## src/rtl/peripheral_spram_arbiter.sv

```systemverilog
// -----------------------------------------------------------------------------
// PeripheralSpramArbiter
//
// Purpose:
//   Two-requester arbiter in front of a single-port SRAM. It accepts at most
//   one access per cycle. Grants are combinational, so a request is accepted
//   in the same cycle it is presented. When both requesters ask at once, the
//   one that was not granted most recently wins. A requester can lock the
//   memory for a sequence of accesses. While the lock is held, only the lock
//   owner can be granted. The read response returns one cycle after the
//   grant and goes only to the requester that issued the read.
//
// Ports:
//   clk_i, rst_ni          clock (rising edge) and asynchronous active-low reset
//   mN_req_i   (N=0,1)     access request
//   mN_we_i                1 = write, 0 = read
//   mN_lock_i              keep the grant for this requester's next access
//   mN_addr_i              access address
//   mN_be_i                write byte enables
//   mN_data_i              write data
//   mN_gnt_o               access accepted this cycle
//   mN_rvalid_o            read data valid (one cycle after a read grant)
//   mN_rdata_o             read data (mirrors mem_data_i, qualified by rvalid)
//   mem_req_o, mem_we_o    SRAM request and write enable
//   mem_addr_o             SRAM address
//   mem_be_o               SRAM byte enables
//   mem_data_o             SRAM write data
//   mem_data_i             SRAM read data, valid the cycle after a read request
// -----------------------------------------------------------------------------
module peripheral_spram_arbiter #(
   parameter int AXI_ADDR_WIDTH = 64,
   parameter int AXI_DATA_WIDTH = 64
) (
   input  logic                        clk_i,
   input  logic                        rst_ni,

   input  logic                        m0_req_i,
   input  logic                        m0_we_i,
   input  logic                        m0_lock_i,
   input  logic [AXI_ADDR_WIDTH-1:0]   m0_addr_i,
   input  logic [AXI_DATA_WIDTH/8-1:0] m0_be_i,
   input  logic [AXI_DATA_WIDTH-1:0]   m0_data_i,
   output logic                        m0_gnt_o,
   output logic                        m0_rvalid_o,
   output logic [AXI_DATA_WIDTH-1:0]   m0_rdata_o,

   input  logic                        m1_req_i,
   input  logic                        m1_we_i,
   input  logic                        m1_lock_i,
   input  logic [AXI_ADDR_WIDTH-1:0]   m1_addr_i,
   input  logic [AXI_DATA_WIDTH/8-1:0] m1_be_i,
   input  logic [AXI_DATA_WIDTH-1:0]   m1_data_i,
   output logic                        m1_gnt_o,
   output logic                        m1_rvalid_o,
   output logic [AXI_DATA_WIDTH-1:0]   m1_rdata_o,

   output logic                        mem_req_o,
   output logic                        mem_we_o,
   output logic [AXI_ADDR_WIDTH-1:0]   mem_addr_o,
   output logic [AXI_DATA_WIDTH/8-1:0] mem_be_o,
   output logic [AXI_DATA_WIDTH-1:0]   mem_data_o,
   input  logic [AXI_DATA_WIDTH-1:0]   mem_data_i
);

   // Lock ownership. LOCK_NONE means normal alternating arbitration.
   typedef enum logic [1:0] {
      LOCK_NONE = 2'd0,
      LOCK_M0   = 2'd1,
      LOCK_M1   = 2'd2
   } lock_state_e;

   lock_state_e lock_state;
   lock_state_e lock_next;

   // Index of the requester granted most recently (0 or 1).
   logic last_q;

   logic rvalid0_q;
   logic rvalid1_q;

   logic gnt0;
   logic gnt1;

   // State register for the lock FSM. Reset leaves the memory unlocked.
   always_ff @(posedge clk_i or negedge rst_ni) begin
      if (!rst_ni) begin
         lock_state <= LOCK_NONE;
      end else begin
         lock_state <= lock_next;
      end
   end

   // Lock next-state logic.
   // A granted access decides the lock on its own. With lock=1, the granted
   // requester becomes (or stays) the owner. With lock=0, the memory is
   // unlocked afterwards. This covers two cases: the owner releasing the lock
   // on its final access, and an ordinary unlocked access.
   // With no grant, the lock is unchanged.
   always_comb begin
      lock_next = lock_state;
      if (gnt0) begin
         lock_next = m0_lock_i ? LOCK_M0 : LOCK_NONE;
      end else if (gnt1) begin
         lock_next = m1_lock_i ? LOCK_M1 : LOCK_NONE;
      end
   end

   // Grant logic (FSM output process).
   // When locked, only the owner can be granted, and an idle owner leaves the
   // memory unused. When unlocked and both requesters are active, the one not
   // granted last time wins. Both grants are forced low while reset is
   // asserted, because they are combinational and would otherwise follow the
   // requests during reset.
   always_comb begin
      gnt0 = 1'b0;
      gnt1 = 1'b0;
      unique case (lock_state)
         LOCK_M0: begin
            gnt0 = m0_req_i;
         end
         LOCK_M1: begin
            gnt1 = m1_req_i;
         end
         default: begin
            if (m0_req_i && m1_req_i) begin
               gnt0 = last_q;
               gnt1 = ~last_q;
            end else begin
               gnt0 = m0_req_i;
               gnt1 = m1_req_i;
            end
         end
      endcase
      if (!rst_ni) begin
         gnt0 = 1'b0;
         gnt1 = 1'b0;
      end
   end

   assign m0_gnt_o = gnt0;
   assign m1_gnt_o = gnt1;

   // Record the winner of every grant. Resetting to 1 lets m0 win the first
   // contention after reset.
   always_ff @(posedge clk_i or negedge rst_ni) begin
      if (!rst_ni) begin
         last_q <= 1'b1;
      end else if (gnt0) begin
         last_q <= 1'b0;
      end else if (gnt1) begin
         last_q <= 1'b1;
      end
   end

   // Remember which requester issued a read, so the SRAM response one cycle
   // later goes to it alone. Reset clears these flags, which cancels any
   // read response still pending.
   always_ff @(posedge clk_i or negedge rst_ni) begin
      if (!rst_ni) begin
         rvalid0_q <= 1'b0;
         rvalid1_q <= 1'b0;
      end else begin
         rvalid0_q <= gnt0 & ~m0_we_i;
         rvalid1_q <= gnt1 & ~m1_we_i;
      end
   end

   assign m0_rvalid_o = rvalid0_q;
   assign m1_rvalid_o = rvalid1_q;

   // The SRAM read bus goes to both requesters. The rvalid flags decide who
   // actually uses it.
   assign m0_rdata_o = mem_data_i;
   assign m1_rdata_o = mem_data_i;

   // SRAM command mux. The granted requester's fields pass through
   // unmodified. With no grant, every field is driven to zero.
   always_comb begin
      mem_req_o  = 1'b0;
      mem_we_o   = 1'b0;
      mem_addr_o = '0;
      mem_be_o   = '0;
      mem_data_o = '0;
      if (gnt0) begin
         mem_req_o  = 1'b1;
         mem_we_o   = m0_we_i;
         mem_addr_o = m0_addr_i;
         mem_be_o   = m0_be_i;
         mem_data_o = m0_data_i;
      end else if (gnt1) begin
         mem_req_o  = 1'b1;
         mem_we_o   = m1_we_i;
         mem_addr_o = m1_addr_i;
         mem_be_o   = m1_be_i;
         mem_data_o = m1_data_i;
      end
   end

endmodule

```

## config.mk

```make
export PLATFORM = ihp-sg13g2
export DESIGN_NAME = peripheral_spram_arbiter
export DESIGN_NICKNAME = d
export VERILOG_FILES = /design/src/rtl/peripheral_spram_arbiter.sv
export SDC_FILE = /design/constraint.sdc
export NUM_CORES = 1
export LEC_CHECK = 0
export ABC_AREA = 0
export BUFFER_PORTS_ARGS = -buffer_cell sg13g2_buf_2
export CORE_AREA = 20 20 190 193
export DETAILED_ROUTE_END_ITERATION = 8
export DIE_AREA = 0 0 210 213
export SYNTH_ARGS = -nofsm -noshare
export SYNTH_HDL_FRONTEND = slang
export SYNTH_SLANG_ARGS = --single-unit
```

## constraint.sdc

```tcl
create_clock -name clk_i -period 1.9 [get_ports clk_i]
set_input_delay 0.57 -clock clk_i [delete_from_list [all_inputs] [get_ports clk_i]]
set_output_delay 0.57 -clock clk_i [all_outputs]
set_load 0.01 [all_outputs]
```

---- Word-level counts from Yosys, hierarchy flattened ----
Cells that the tools add are included.
storage, ports and cells
  register bits after elaboration ......... 5
  latch bits .............................. 0
  bits in writable memories ............... 0
  memory bits (read-only) ................. 0
  bits of input ports ..................... 344
  output and inout bits ................... 270
  word-level logic and storage cells ...... 35
  memories kept ........................... 0
operators by class
  $add $sub $neg .......................... 0
  multiply operators ...................... 0
  div/mod/pow operators ................... 0
  order comparisons ....................... 0
  equality and inequality tests ........... 2
  shift operators ......................... 0
  muxes and demuxes ....................... 22
  bitwise operators ....................... 5
  reduce and logical (&&, ||, !) cells .... 2
operators by type and width
  operator                                       count
  2-to-1 mux 64 bit                              4
  2-to-1 mux 8 bit                               2
  2-to-1 mux 1 bit                               11
  2-to-1 mux 2 bit                               3
  one-hot mux 1 bit (2 select lines)             2
  NOT 1 bit                                      3
  AND 1 bit                                      2
  == test 2 x 1 -> 1 bit, second input constant  1
  == test 2 bit, second input constant           1
  nonzero test 2 bit                             1
  logical AND 1 bit                              1

---- Depth between registers and ports, before layout ----
Gate-level depths: netlist of run 1.
  depth after elaboration ................. 6
  gate-level depth with buffers ........... 8
  mapped depth without buffers ............ 4

---- Least setup slack after synthesis of run 1 ----
No wires, ideal clock.
  path kind ............................... input to output
  start point ............................. input port rst_ni
  end point ............................... output port mem_addr_o[23]
  arrival time ............................ 1163 ps
  data required time ...................... 1330 ps
  setup slack ............................. 167 ps
  stages .................................. 7
  buffers on the path ..................... 3
  cells stage by stage .................... and2_1 nand3_1 buf_2 buf_4 buf_4 a21oi_1 a21o_1
on the way
  cells in the longest elaborated chain, start to end .. 3
  elaborated cells on any way between the ends .. 4
  those cells by class .................... 4 x mux
ends and longest elaborated chain
  element              RTL line  RTL
  start, declared      35        input logic rst_ni,
  2-to-1 mux 1 bit     134       if (!rst_ni) begin
  2-to-1 mux 64 bit    190       end else if (gnt1) begin
  2-to-1 mux 64 bit *  184       if (gnt0) begin
  end, declared        59        output logic [AXI_ADDR_WIDTH-1:0] mem_addr_o,
Mark *: on every way between the ends. The rest lies on a longest branch, timed or not.

---- Worst setup path after layout of run 1 ----
  start point ............................. input port rst_ni
  end point ............................... output port mem_data_o[57]
on the way
  cells in the longest elaborated chain, start to end .. 3
  elaborated cells on any way between the ends .. 4
  those cells by class .................... 4 x mux
ends and longest elaborated chain
  element              RTL line  RTL
  2-to-1 mux 1 bit     134
  2-to-1 mux 64 bit    190
  2-to-1 mux 64 bit *  184
  end, declared        61        output logic [AXI_DATA_WIDTH-1:0] mem_data_o,
Marks and branches as above.

==> summary by stage, run 1 <==
Timing
The worst path in the final design needs a cycle of between 2 and 2.5 ns, including I/O delays and setup. The sum of negative setup slack is -9.61 ns. At the pin with the least slew margin, the transition time is around 0.15 ns. Setup violations remaining at the end of the flow were counted as between 100 and 150.

The worst pin sits at a relative slew slack of 0.939. The ratio of final minimum period to clock period is 1.09. Setup repair after global routing could not meet its margin everywhere. The worst clock skew is between 0.0004 and 0.0005 ns. The max-fanout violation count is 0.

The count of pins over their slew limit is 0. Derived from the worst setup path, the maximum achievable clock frequency is between 0.4 and 0.5 GHz. The hold slack is approximately 0.38 ns. The number of hold-slack violations in the final timing report is 0. The least setup slack across all paths after layout is -0.170 ns.

Power and ir drop
The power density normalized to cell area is about 240 mW/mm^2. The cell leakage power is ~1200 nW. The peak ir drop on the vdd network is about 3.2 mV.

Critical path
The startpoint of the worst-slack reg-to-reg timing path is lock_state[0]. In this run the worst setup path begins at rst_ni. STA puts the critical path data required time at about 1.3 ns. The worst setup path is captured at an output port. The worst setup path is of the in2out kind. STA puts the critical path data arrival time at ~1.5 ns. Of all nets on the critical path, the largest fanout is 8.

The worst setup path is launched from an input pin.

Place
The standard cell area after detailed placement is 0.00963 mm^2. The routability congestion estimate is approximately 0.67. The worst slack at placement is -0.133 ns. The total half-perimeter wirelength after legalization and detailed placement is around 25000 um. In this run the tool buffered the top-level ports with between 400 and 500 buffer cells.

Die
In this run the count of I/O pins placed on the die edge is around 610. The number of standard-cell rows in the floorplan is 45. From bottom edge to top edge, the die measures between 200 and 250 um. After floorplanning, the core was sized to cover around 0.029 mm^2.

From left edge to right edge, the die measures ~210 um. For this configuration, the core starts out at a cell density of 0.208. The number of tap cells inserted is 0. The die covers 0.0447 mm^2.

Synth
Of the total synthesized cell area, the portion taken by AND, OR, NAND and NOR gates is 0.0237. The distinct cell type count of the synthesized netlist is 20. The synthesis-stage register bit count is 5. After synthesis, the largest family of logic cells by area is compound AO/OA/AOI/OAI gates. The cell count after synthesis is approximately 620. The number of nets produced by synthesis is ~960. The xor and xnor fraction of the mapped netlist area is 0. The post-synthesis compound-gate area fraction is 0.511. Of the synthesized area, sequential elements account for 0.0409.

Of the post-synthesis cell area, the part taken by muxes is 0.00303. The synthesized area per cell is around 9.7 um^2. The mapped netlist covers 0.00598 mm^2.

For this run, the number of Yosys warnings is 1.

Finish
The final layout contains 1358 nets. The area growth from synthesis to layout is 115%. The share of layout cells above drive strength 1 is 0.651. The area occupied by multi-input gates is around 0.0039 mm^2. The library cells used most frequently in the layout, excluding fill and tap cells, are 424 x sg13g2_buf_2, 141 x sg13g2_inv_1, 138 x sg13g2_a21o_1.

The area of all sequential standard cells is approximately 240 um^2. The antenna diode instance count is 0. The area of all placed cells without fillers is roughly 0.013 mm^2. Leaving out fill and tap cells, the most frequent cell in the layout is sg13g2_buf_2.

The count of filler cells inserted in the layout is about 1700.

Clock network
The number of clock sinks seen by CTS is 5. After clock tree synthesis, the clock-pin slew on the worst setup and hold paths is around 0.02 ns. The number of buffers inserted by hold repair at cts is 0.

In this run, CTS created clock tree buffers numbering 3. Clock tree synthesis selected as its root buffer the cell sg13g2_buf_8. The H-tree level count is 1. Counting along the longest clock path gives a buffer depth of 2.

The insertion delay of the later-clocked pin in the worst-skew pair is around 0.12 ns. TritonCTS built the clock tree.

Detailed routing
Across all layers, the routed design uses ~5200 vias. The total wire length after detailed routing is around 31000 um. The routed design uses about 14000 um of Metal3 wire. The length of routed wiring on Metal2 is around 16000 um. For this run, design rule violations remaining after detail routing come to 0. After detailed routing, the average wire length per cell comes to 30.8 um.

The length of routed Metal4 wiring is between 1000 and 1500 um. In this run the remaining antenna-violating nets after routing total 0. The DRC marker count from the first detailed-route iteration is 259. Dividing the detail-routed via count by the number of cells gives 5.14.

Before antenna repair, the detailed router went through 4 iterations.

GRT
The remaining global-route overflow is 0. The number of antenna violations at the first check in global routing is 0. The global-route total usage across every layer is 0.0833. The number of global-route vias before repair is between 5000 and 6000. The pin count of the biggest net entering global routing is 9. The wire length of the first global-routing pass is ~42000 um.

Run status
The final reports fail on negative setup slack. The run finished, with violations left.

Run
The max-capacitance violation count is 0.

Hold path
The min-delay analysis places its worst path in the category reg2reg. The startpoint of the lowest-slack hold path is lock_state[1].
## sequential cells by signal, indices dropped and copies added (netlist names)
| register | flops |
|---|---|
| lock_state | 2 |
| m0_rvalid_o | 1 |
| last_q | 1 |
| m1_rvalid_o | 1 |
## report_power, final
| part | internal (W) | switching [W] |
|---|---|---|
| clock network | 0.000117 | 0.0000370 |
| registers | 0.000187 | 0.0000268 |
| logic | 0.00167 | 0.00105 |
| total | 0.00197 | 0.00112 |
## path summary, 6_finish.rpt
check	end	slack [ns]	depth (start not counted)
min reg2reg	lock_state[1]	0.38	1
min in group asynchronous	lock_state[0]	0.79	2
max	mem_data_o[57]	-0.17	10
max reg2reg	lock_state[0]	0.54	11
min	lock_state[1]	0.38	1
max in group asynchronous	m0_rvalid_o	1.09	2
## worst max-delay path, cell delays in order
cell,delay (ns)
sg13g2_buf_16,0.05
sg13g2_and2_1,0.09
sg13g2_nand3_1,0.09
sg13g2_buf_4,0.12
sg13g2_buf_16,0.09
sg13g2_buf_16,0.09
sg13g2_buf_1,0.09
sg13g2_a21oi_2,0.09
sg13g2_a21o_1,0.10
sg13g2_buf_2,0.11
## layout make-up
cell class,instances,area share
Timing Repair Buffer,567,0.616
Multi-Input combinational cell,297,0.300
Inverter,140,0.0591
Sequential cell,5,0.0190
Clock buffer,3,0.00549
Clock inverter,1,0.000422
## synthesized netlist by cell type
cell type	instances	share of area
sg13g2_inv_1	140	0.13
sg13g2_a21o_1	138	0.29
sg13g2_a21oi_1	138	0.21
sg13g2_buf_1	130	0.16
sg13g2_buf_4	27	0.065
sg13g2_buf_8	15	0.059
sg13g2_dfrbpq_1	5	0.041
sg13g2_o21ai_1	4	0.0061
sg13g2_buf_2	3	0.0045
sg13g2_nand2_1	3	0.0036
sg13g2_nand3b_1	3	0.0064
sg13g2_and2_1	2	0.0030
sg13g2_nand2b_1	2	0.0030
sg13g2_nor2_1	2	0.0024
sg13g2_a21oi_2	1	0.0024
sg13g2_and3_1	1	0.0021
sg13g2_buf_16	1	0.0076
sg13g2_mux2_1	1	0.0030
sg13g2_nand3_1	1	0.0015
sg13g2_nor2b_1	1	0.0015
## through the flow
step           total power, W  utilization  cells
6_report              0.00309        0.447   1013
5_1_grt               0.00325        0.447   1013
4_1_cts               0.00287        0.420    997
3_5_place_dp          0.00209        0.334    979
3_3_place_gp          0.00208        0.334    979
2_1_floorplan         0.00123            -    618
## per-layer routing
| layer | vias to the layer above | part of all wire | track usage |
|---|---|---|---|
| Metal1 | 2631 | - | - |
| Metal2 | 2396 | 0.52 | 0.196 |
| Metal3 | 183 | 0.44 | 0.137 |
| Metal4 | 0 | 0.043 | 0.00744 |
| Metal5 | - | 0 | 0 |
## what timing repair did
item | in CTS | in global routing
hold endpoints to repair | 0 | 0
resized for setup | 239 | 65
setup buffers | 14 | 17
setup endpoints to repair | 138 | 138
pin swaps | 36 | 40
## cell families (layout without fill, tap and decap cells)
kind of cell | Yosys count | after routing
compound gates | 281 | 281
buf+inv | 316 | 711
flops | 5 | 5
mux | 1 | 1
simple gates | 15 | 15
No activity file was read; power rests on OpenSTA's default activity.
==> inputs of run 2 (changes only) <==
--- a/config.mk
+++ b/config.mk
@@ -12,2 +12,3 @@
 export DIE_AREA = 0 0 210 213
+export SLEW_MARGIN = 5
 export SYNTH_ARGS = -nofsm -noshare
==> constraint.sdc (replaced) <==
create_clock -name clk_i -period 1.9 [get_ports clk_i]
set_input_delay 0.095 -clock clk_i [delete_from_list [all_inputs] [get_ports clk_i]]
set_output_delay 0.095 -clock clk_i [all_outputs]
set_load 0.01 [all_outputs]
==> run 2 against run 1 <==
The flow now finishes without violations; sequential cell count did not move; wire length shrank 12%; die area stayed put; critical path type is now reg2out.
==> summary by stage, run 2 (synthesized netlist as in run 1, its figures left out) <==
Run status
The run finished with clean final reports.

Finish
The final standard cell count with taps included and fillers excluded was 943 (-6.9%). The net count of the finished layout is 1288 (-5.2%). Leaving out fill and tap cells, the most frequent cells in the layout are 426 x sg13g2_buf_2, 141 x sg13g2_inv_1, 138 x sg13g2_a21o_1, 138 x sg13g2_a21oi_1, 69 x sg13g2_buf_1. The count of filler cells inserted in the layout is 2069 (+18%). The share of layout cells above drive strength 1 is 0.458 (-0.192). Counting flops per register, the top entry is lock_state. The area growth from synthesis to layout is 45.4%. The number of flip-flops in the largest register is 2 (unchanged). The antenna diode instance count is 0 (unchanged). The area of all placed cells without fillers is 0.00870 mm^2 (-32%). Leaving out fill and tap cells, the most frequent cell in the layout is sg13g2_buf_2.

Timing
The sum of negative setup slack is 0 ns (+9.61 ns). The number of hold-slack violations in the final timing report came to 0 (unchanged). The worst clock skew is 0.0000891 ns (-0.000397 ns). The post-route minimum period is 1.51 ns (-0.563 ns). The max-fanout violation count is 0 (unchanged). The transition time at the pin with the least slew margin came to 0.212 ns (+0.0592 ns). The fmax is 0.664 GHz (+37%).

The count of pins over their slew limit is 0 (unchanged). The remaining max-slew budget at the tightest pin is 0.916 (-0.0236). The ratio of final minimum period to clock period is 0.793 (-0.296). The number of endpoints failing setup at the final stage is 0 (-100%). Setup repair after global routing left no endpoint under its margin.

Critical path
The critical path is of the reg2out type. The required time at the endpoint of the critical path is 1.80 ns (+0.47 ns). The worst setup path startpoint is last_q. The highest-delay cell along the critical path is sg13g2_dfrbpq_1.

The startpoint of the worst-slack reg-to-reg timing path is lock_state[0]. Traced cell by cell, the critical path runs through inv_1 > a21o_1 > a21oi_2 > buf_8 > buf_2 > buf_1 > a21o_1 > buf_2. The sort of element at the start of the critical path is a register. The maximum fanout along the worst path was 8 (unchanged).

The arrival time of the worst setup path is 1.41 ns (-0.09 ns). The largest stage delay on the critical path was 0.21 ns (+0.09 ns). The endpoint type of the worst setup path is an output port.

GRT
The wire length of the first global-routing pass is 38100 um (-9.3%). The pin count of the biggest net entering global routing came to 9 (unchanged). The number of global-route vias before repair was 4911 (-8.7%). The global-route total usage across every layer is 0.0759 (-0.00745). The remaining global-route overflow was 0 (unchanged). The number of antenna violations at the first check in global routing is 0 (unchanged).

Die
The number of standard-cell rows in the floorplan was 45 (unchanged). The number of primary I/O pins is 614 (unchanged). The core footprint was 0.0288 mm^2 (unchanged). The die area came to 0.0447 mm^2 (unchanged). The height of the die came to 213 um (unchanged). The initial core utilization is 0.208 (unchanged). The overall die width is 210 um (unchanged). The number of tap cells inserted is 0 (unchanged).

Run
The max-capacitance violation count is 0 (unchanged).

Place
The standard cell area after detailed placement is 0.00863 mm^2 (-10%). The total half-perimeter wirelength after legalization and detailed placement is 25000 um (-1.8%). The total instance count after detailed placement is 939 (-4.1%). The routability congestion estimate was 0.658 (-1.1%). The total of buffers placed on input and output ports is 421 (unchanged).

Clock network
The clock-pin slew reported for the worst setup and hold paths after clock tree synthesis is 0.02 ns (about the same). The insertion delay of the later-clocked pin in the worst-skew pair is 0.12 ns (about the same). The total setup buffers inserted after CTS is 0 (-14). The H-tree level count was 1 (unchanged). The count of cells resized by post-cts repair is 0 (-100%). The total CTS buffers is 3 (unchanged). The buffer levels on the longest clock path is 2 (unchanged).

The number of buffers inserted by hold repair at cts came to 0 (unchanged). The TritonCTS clock tree is done. The cell chosen for the clock root is sg13g2_buf_8. The number of clock sinks seen by CTS is 5 (unchanged).

Detailed routing
The post-route antenna net violation count is 0 (unchanged). The DRC marker count from the first detailed-route iteration is 160 (-38%). The total DRC errors in the routed layout came to 0 (unchanged).

The count of vias placed by the detailed router is 4715 (-9.5%). The iteration count of the initial detailed-routing pass is 4 (unchanged). The mean number of vias per cell is 5.00 (-2.8%). The average wire per standard cell is 29.0 um (-5.9%).

The total wire length after detailed routing came to 27300 um (-12%).

Power and ir drop
The peak ir drop on the vdd network is 4.16 mV (+31%). The power density normalized to cell area is 226 mW/mm^2 (-5.5%). The cell leakage power is 1300 nW (+13%).

Hold path
The startpoint of the lowest-slack hold path is m1_we_i. In this run the worst hold path is classified as in2reg.
-- run 2: cell types whose count changed in the layout (fill, tap and decap cells not counted) --
cell            change
sg13g2_buf_1       +37
sg13g2_buf_8       -46
sg13g2_a21oi_1    +119
sg13g2_nand2_1      +1
sg13g2_a21oi_2    -119
sg13g2_buf_4        -4
sg13g2_buf_2        +2
sg13g2_buf_16      -59
sg13g2_nand2_2      -1
-- run 2: layout make-up --
class / count / area, um^2 / area share
repair buffers: 497 / 4400 / 0.506
multi-input cells: 297 / 3220 / 0.369
inverters: 140 / 762 / 0.0876
flip-flops and latches: 5 / 245 / 0.0281
clock buffers: 3 / 70.8 / 0.00813
clock inverters: 1 / 5.44 / 0.000626
-- run 2: worst paths after layout --
| kind | slack, ns | cells after the start | endpoint |
|---|---|---|---|
| setup / recovery | 0.39 | 8 | mem_data_o[10] |
| hold / removal | 0.1 | 2 | m1_rvalid_o |
| setup reg to reg | 0.76 | 6 | lock_state[0] |
| hold reg to reg | 0.37 | 2 | lock_state[0] |
| max in group asynchronous | 1.66 | 1 | lock_state[0] |
| min in group asynchronous | 0.22 | 1 | m1_rvalid_o |
-- run 2: worst max-delay path, delay by kind of cell, from the launching register on --
family          cells  cell delay (ns)
buf+inv             5             0.59
compound gates      3             0.49
flops               1             0.21
-- run 2: metal layers --
layer / routed length (um) / track usage
Metal2: 13700 / 0.173
Metal3: 13000 / 0.128
Metal4: 677 / 0.00804
Metal5: 0 / 0
-- run 2: per-stage QoR --
stage	power [W]	util	worst slack, ns	hold WS [ns]
6_report	0.00197	0.302	0.393	0.0964
3_5_place_dp	0.00182	0.299	0.477	0.190
5_1_grt	0.00212	0.302	0.223	0.0981
2_1_floorplan	0.00123	-	0.963	0.148
3_3_place_gp	0.00181	0.299	0.501	0.190
4_1_cts	0.00198	0.302	0.334	0.0942
-- run 2: where the power goes --
part	total, W	internal, W	switching [W]
Sequential	0.000212	0.000187	0.0000249
Combinational	0.00160	0.000815	0.000788
Clock	0.000154	0.000117	0.0000356
==> inputs of run 3 (changes only) <==
Settings changed: ABC_AREA 0 to 1, CORE_AREA 20 20 190 193 to 20 20 191 194, DIE_AREA 0 0 210 213 to 0 0 211 214.
Clock period 1.9 ns to 1.2 ns, I/O delays scaled along.
==> run 3 against run 2 <==
The run now ends with negative setup slack unresolved; wire length grew 2.7%; first-iteration DRC count grew 16%; synthesized cell count grew 0.16%; combinational power grew 64%; power grew 60%; clock skew grew 0.00072 ns; global-route usage is essentially flat; non-clock buffer count grew 36; die area grew 0.95%; critical path type unchanged; critical endpoint is now mem_data_o[57]; largest cell class unchanged.
==> summary by stage, run 3 <==
Power and ir drop
The cell leakage power is 1280 nW (-1.5%). The peak ir drop on the vdd network is 4.99 mV (+20%). The power density normalized to cell area is 325 mW/mm^2 (+43%). The total power is 0.00315 W (+60%).

Synth
The most used flip-flop cell after synthesis is sg13g2_dfrbpq_1. The xor and xnor fraction of the mapped netlist area is 0 (unchanged). The cell taking the most area after synthesis is sg13g2_nand3_1. The dominant combinational cell family by area after synthesis is buffers and inverters. The area fraction of the dominant cell type after synthesis is 0.228 (-0.0646). The multiplexer share of the synthesized area was 0 (-0.00303). The number of nets produced by synthesis was 963 (+0.10%).

The synthesis-stage register bit count is 5 (unchanged). The netlist area before placement was 0.00564 mm^2 (-5.7%). The cell count after synthesis was 619 (+0.16%). The synthesized-area fraction occupied by and/or/nand/nor cells is 0.246 (+0.223).

The distinct cell type count of the synthesized netlist is 15 (-25%). The share of synthesized area occupied by flip-flops and latches came to 0.0434 (+0.00247). Sorting the synthesized cells by area gives the leading types as sg13g2_nand3_1 23%, sg13g2_o21ai_1 22%, sg13g2_buf_1 16%.

The post-synthesis compound-gate area fraction came to 0.223 (-0.287). The synthesized area per cell is 9.12 um^2 (-5.9%). By count the netlist is led by 143 x sg13g2_inv_1, 142 x sg13g2_nand3_1, 139 x sg13g2_o21ai_1, 128 x sg13g2_buf_1, 34 x sg13g2_buf_8. The yosys synthesis warning count is 1 (unchanged). The most common cell in the netlist is sg13g2_inv_1.

Clock network
TritonCTS built the clock tree. The clock-pin slew reported for the worst setup and hold paths after clock tree synthesis was 0.02 ns (about the same). The buffer levels on the longest clock path is 2 (unchanged). The total CTS buffers is 3 (unchanged). The insertion delay of the later-clocked pin in the worst-skew pair was 0.12 ns (about the same). The number of buffers inserted by hold repair at cts was 0 (unchanged).

The H-tree level count was 1 (unchanged). The cell chosen for the clock root is sg13g2_buf_8. The number of clock sinks seen by CTS is 5 (unchanged).

Die
The number of primary I/O pins is 614 (unchanged). The height of the die is 214 um (+0.47%). The number of tap cells inserted came to 0 (unchanged). The die area is 0.0452 mm^2 (+0.95%). The overall die width is 211 um (+0.48%). The initial core utilization is 0.195 (-0.0129). The number of standard-cell rows in the floorplan was 45 (unchanged).

The core footprint is 0.0290 mm^2 (+0.57%).

Timing
The number of hold-slack violations in the final timing report is 0 (unchanged). The count of pins over their slew limit is 0 (unchanged). The max-fanout violation count is 0 (unchanged). The post-route minimum period is ~1.2 ns.

The sum of negative setup slack is -0.0350 ns (-0.0350 ns). The ratio of final minimum period to clock period is 1.01. The transition time at the pin with the least slew margin came to 0.201 ns (-0.0108 ns). The worst clock skew was 0.000806 ns (+0.000717 ns). The fmax is just over 0.8 GHz. The remaining max-slew budget at the tightest pin is 0.920 (+0.00430). The least setup slack across all paths after layout is -0.0147 ns (-0.408 ns). The number of endpoints failing setup at the final stage is 3 (+3). Setup repair after global routing could not meet its margin everywhere.

Place
The total half-perimeter wirelength after legalization and detailed placement was 25200 um (+0.68%). The standard cell area after detailed placement is 0.00847 mm^2 (-1.8%). The routability congestion estimate is 0.627 (-4.7%). The total instance count after detailed placement was 962 (+2.4%). The worst slack at placement came to -0.0159 ns (-0.493 ns). The total of buffers placed on input and output ports was 421 (unchanged).

Critical path
The arrival time of the worst setup path is 1.15 ns (-0.26 ns). The sort of element at the start of the critical path is a register. The capture point of the worst reg-to-reg path is lock_state[0]. The number of cell instances on the worst register-to-register path is 11 (+5). The maximum fanout along the worst path is 8 (unchanged). STA classifies the critical path endpoint as an output port. The worst reg-to-reg setup slack was 0.18 ns (-0.58 ns). The required time at the endpoint of the critical path was 1.14 ns (-0.66 ns). In this run the critical register-to-register path is launched from lock_state[1].

The type of the setup path with the least slack is reg2out.

GRT
The number of antenna violations at the first check in global routing came to 0 (unchanged). The pin count of the biggest net entering global routing is 9 (unchanged). The global-route total usage across every layer is 0.0754 (-0.000419). The remaining global-route overflow is 0 (unchanged).

The wire length of the first global-routing pass was 37900 um (-0.42%). The number of global-route vias before repair is 4892 (-0.39%).

Finish
The largest register by flop count is lock_state. The area of all placed cells without fillers is 0.00970 mm^2 (+11%). The library cell used most frequently in the layout, excluding fill and tap cells, is sg13g2_buf_2. The top cell types in the final layout, fill and taps aside, are 447 x sg13g2_buf_2, 144 x sg13g2_inv_1, 142 x sg13g2_nand3_1.

The count of filler cells inserted in the layout came to 2013 (-2.7%). The final standard cell count with taps included and fillers excluded is 981 (+4.0%). The antenna diode instance count is 0 (unchanged). The net count of the finished layout came to 1326 (+3.0%).

The share of layout cells above drive strength 1 is 0.529 (+0.0709). The area growth from synthesis to layout is 71.9%. The number of flip-flops in the largest register is 2 (unchanged).

Run status
The checks that failed: negative setup slack. The flow ran to the end, but the final reports show violations.

Run
The max-capacitance violation count is 0 (unchanged).

Detailed routing
The count of vias placed by the detailed router was 4908 (+4.1%). The mean number of vias per cell is 5.00 (about the same). The DRC marker count from the first detailed-route iteration is 186 (+16%). The total wire length after detailed routing was 28100 um (+2.7%).

The post-route antenna net violation count is 0 (unchanged). The length of routed Metal4 wiring is 622 um (-8.1%). The length of routed wiring on Metal2 is 14700 um (+6.9%).

The Metal3 wirelength from detailed routing is 12700 um (-1.6%). The average wire per standard cell is 28.6 um (-1.3%). The iteration count of the initial detailed-routing pass is 4 (unchanged). The total DRC errors in the routed layout is 0 (unchanged).

Hold path
The kind of path behind the tightest hold check is in2reg. In this run the most critical hold path is launched from m1_we_i. The instance count along the most critical hold path came to 2 (unchanged). For hold timing, the worst endpoint is m1_rvalid_o.
-- run 3: how the worst max path moves through the flow --
stage / endpoint / startpoint / depth (start not counted) / slack (ns)
finish: mem_data_o[57] / lock_state[0] / 10 / -0.01
global route: mem_data_o[57] / lock_state[0] / 10 / -0.08
CTS: mem_data_o[8] / lock_state[1] / 10 / -0.002
detailed placement: mem_data_o[0] / lock_state[0] / 11 / -0.02
global placement: mem_data_o[13] / lock_state[0] / 10 / 0.10
floorplan: mem_addr_o[56] / lock_state[0] / 9 / 0.36
-- run 3: cell type report --
class / count / area (um^2) / area share
repair buffers: 533 / 5910 / 0.610
multi-input cells: 293 / 2660 / 0.274
inverters: 146 / 804 / 0.0829
flip-flops and latches: 5 / 249 / 0.0256
clock buffers: 3 / 70.8 / 0.00729
clock inverters: 1 / 5.44 / 0.000561
-- run 3: power by group --
part           total, W  switching, W  internal [W]
clock network  0.000245     0.0000583      0.000186
logic           0.00262       0.00117       0.00145
registers      0.000286     0.0000146      0.000272
-- run 3: cells by family after synthesis --
group,after synthesis
AOI/OAI and AO/OA,139
buffers and inverters,321
DFF,5
and+or+nand+nor,154
-- run 3: stage by stage --
| stage | utilization | hold WS (ns) |
|---|---|---|
| global route | 0.335 | 0.0790 |
| CTS | 0.299 | 0.0692 |
| floorplan | - | 0.116 |
| finish | 0.335 | 0.0760 |
| global placement | 0.292 | 0.120 |
| detailed placement | 0.292 | 0.120 |
-- run 3: metal layers --
metal,vias to the layer above,part of all wire,GRT usage
Metal1,2555,-,-
Metal4,6,0.022,0.00249
Metal5,-,0.0016,0
Metal2,2215,0.52,0.179
Metal3,132,0.45,0.127
-- run 3: repair_timing --
action | CTS | global route
endpoints found under the setup margin | 72 | 133
resized for setup | 20 | 108
setup buffers | 6 | 12
cloned | 0 | 0
pin swaps | 1 | 25
-- run 3: worst max-delay path: stages, from the launching register on --
cell and delay, ns:
sg13g2_dfrbpq_2 0.19, sg13g2_inv_2 0.03, sg13g2_nand2_2 0.04, sg13g2_nand3_1 0.18, sg13g2_buf_8 0.16, sg13g2_buf_8 0.08, sg13g2_buf_16 0.08, sg13g2_buf_2 0.08
sg13g2_nand3_1 0.05, sg13g2_o21ai_1 0.05, sg13g2_buf_2 0.09
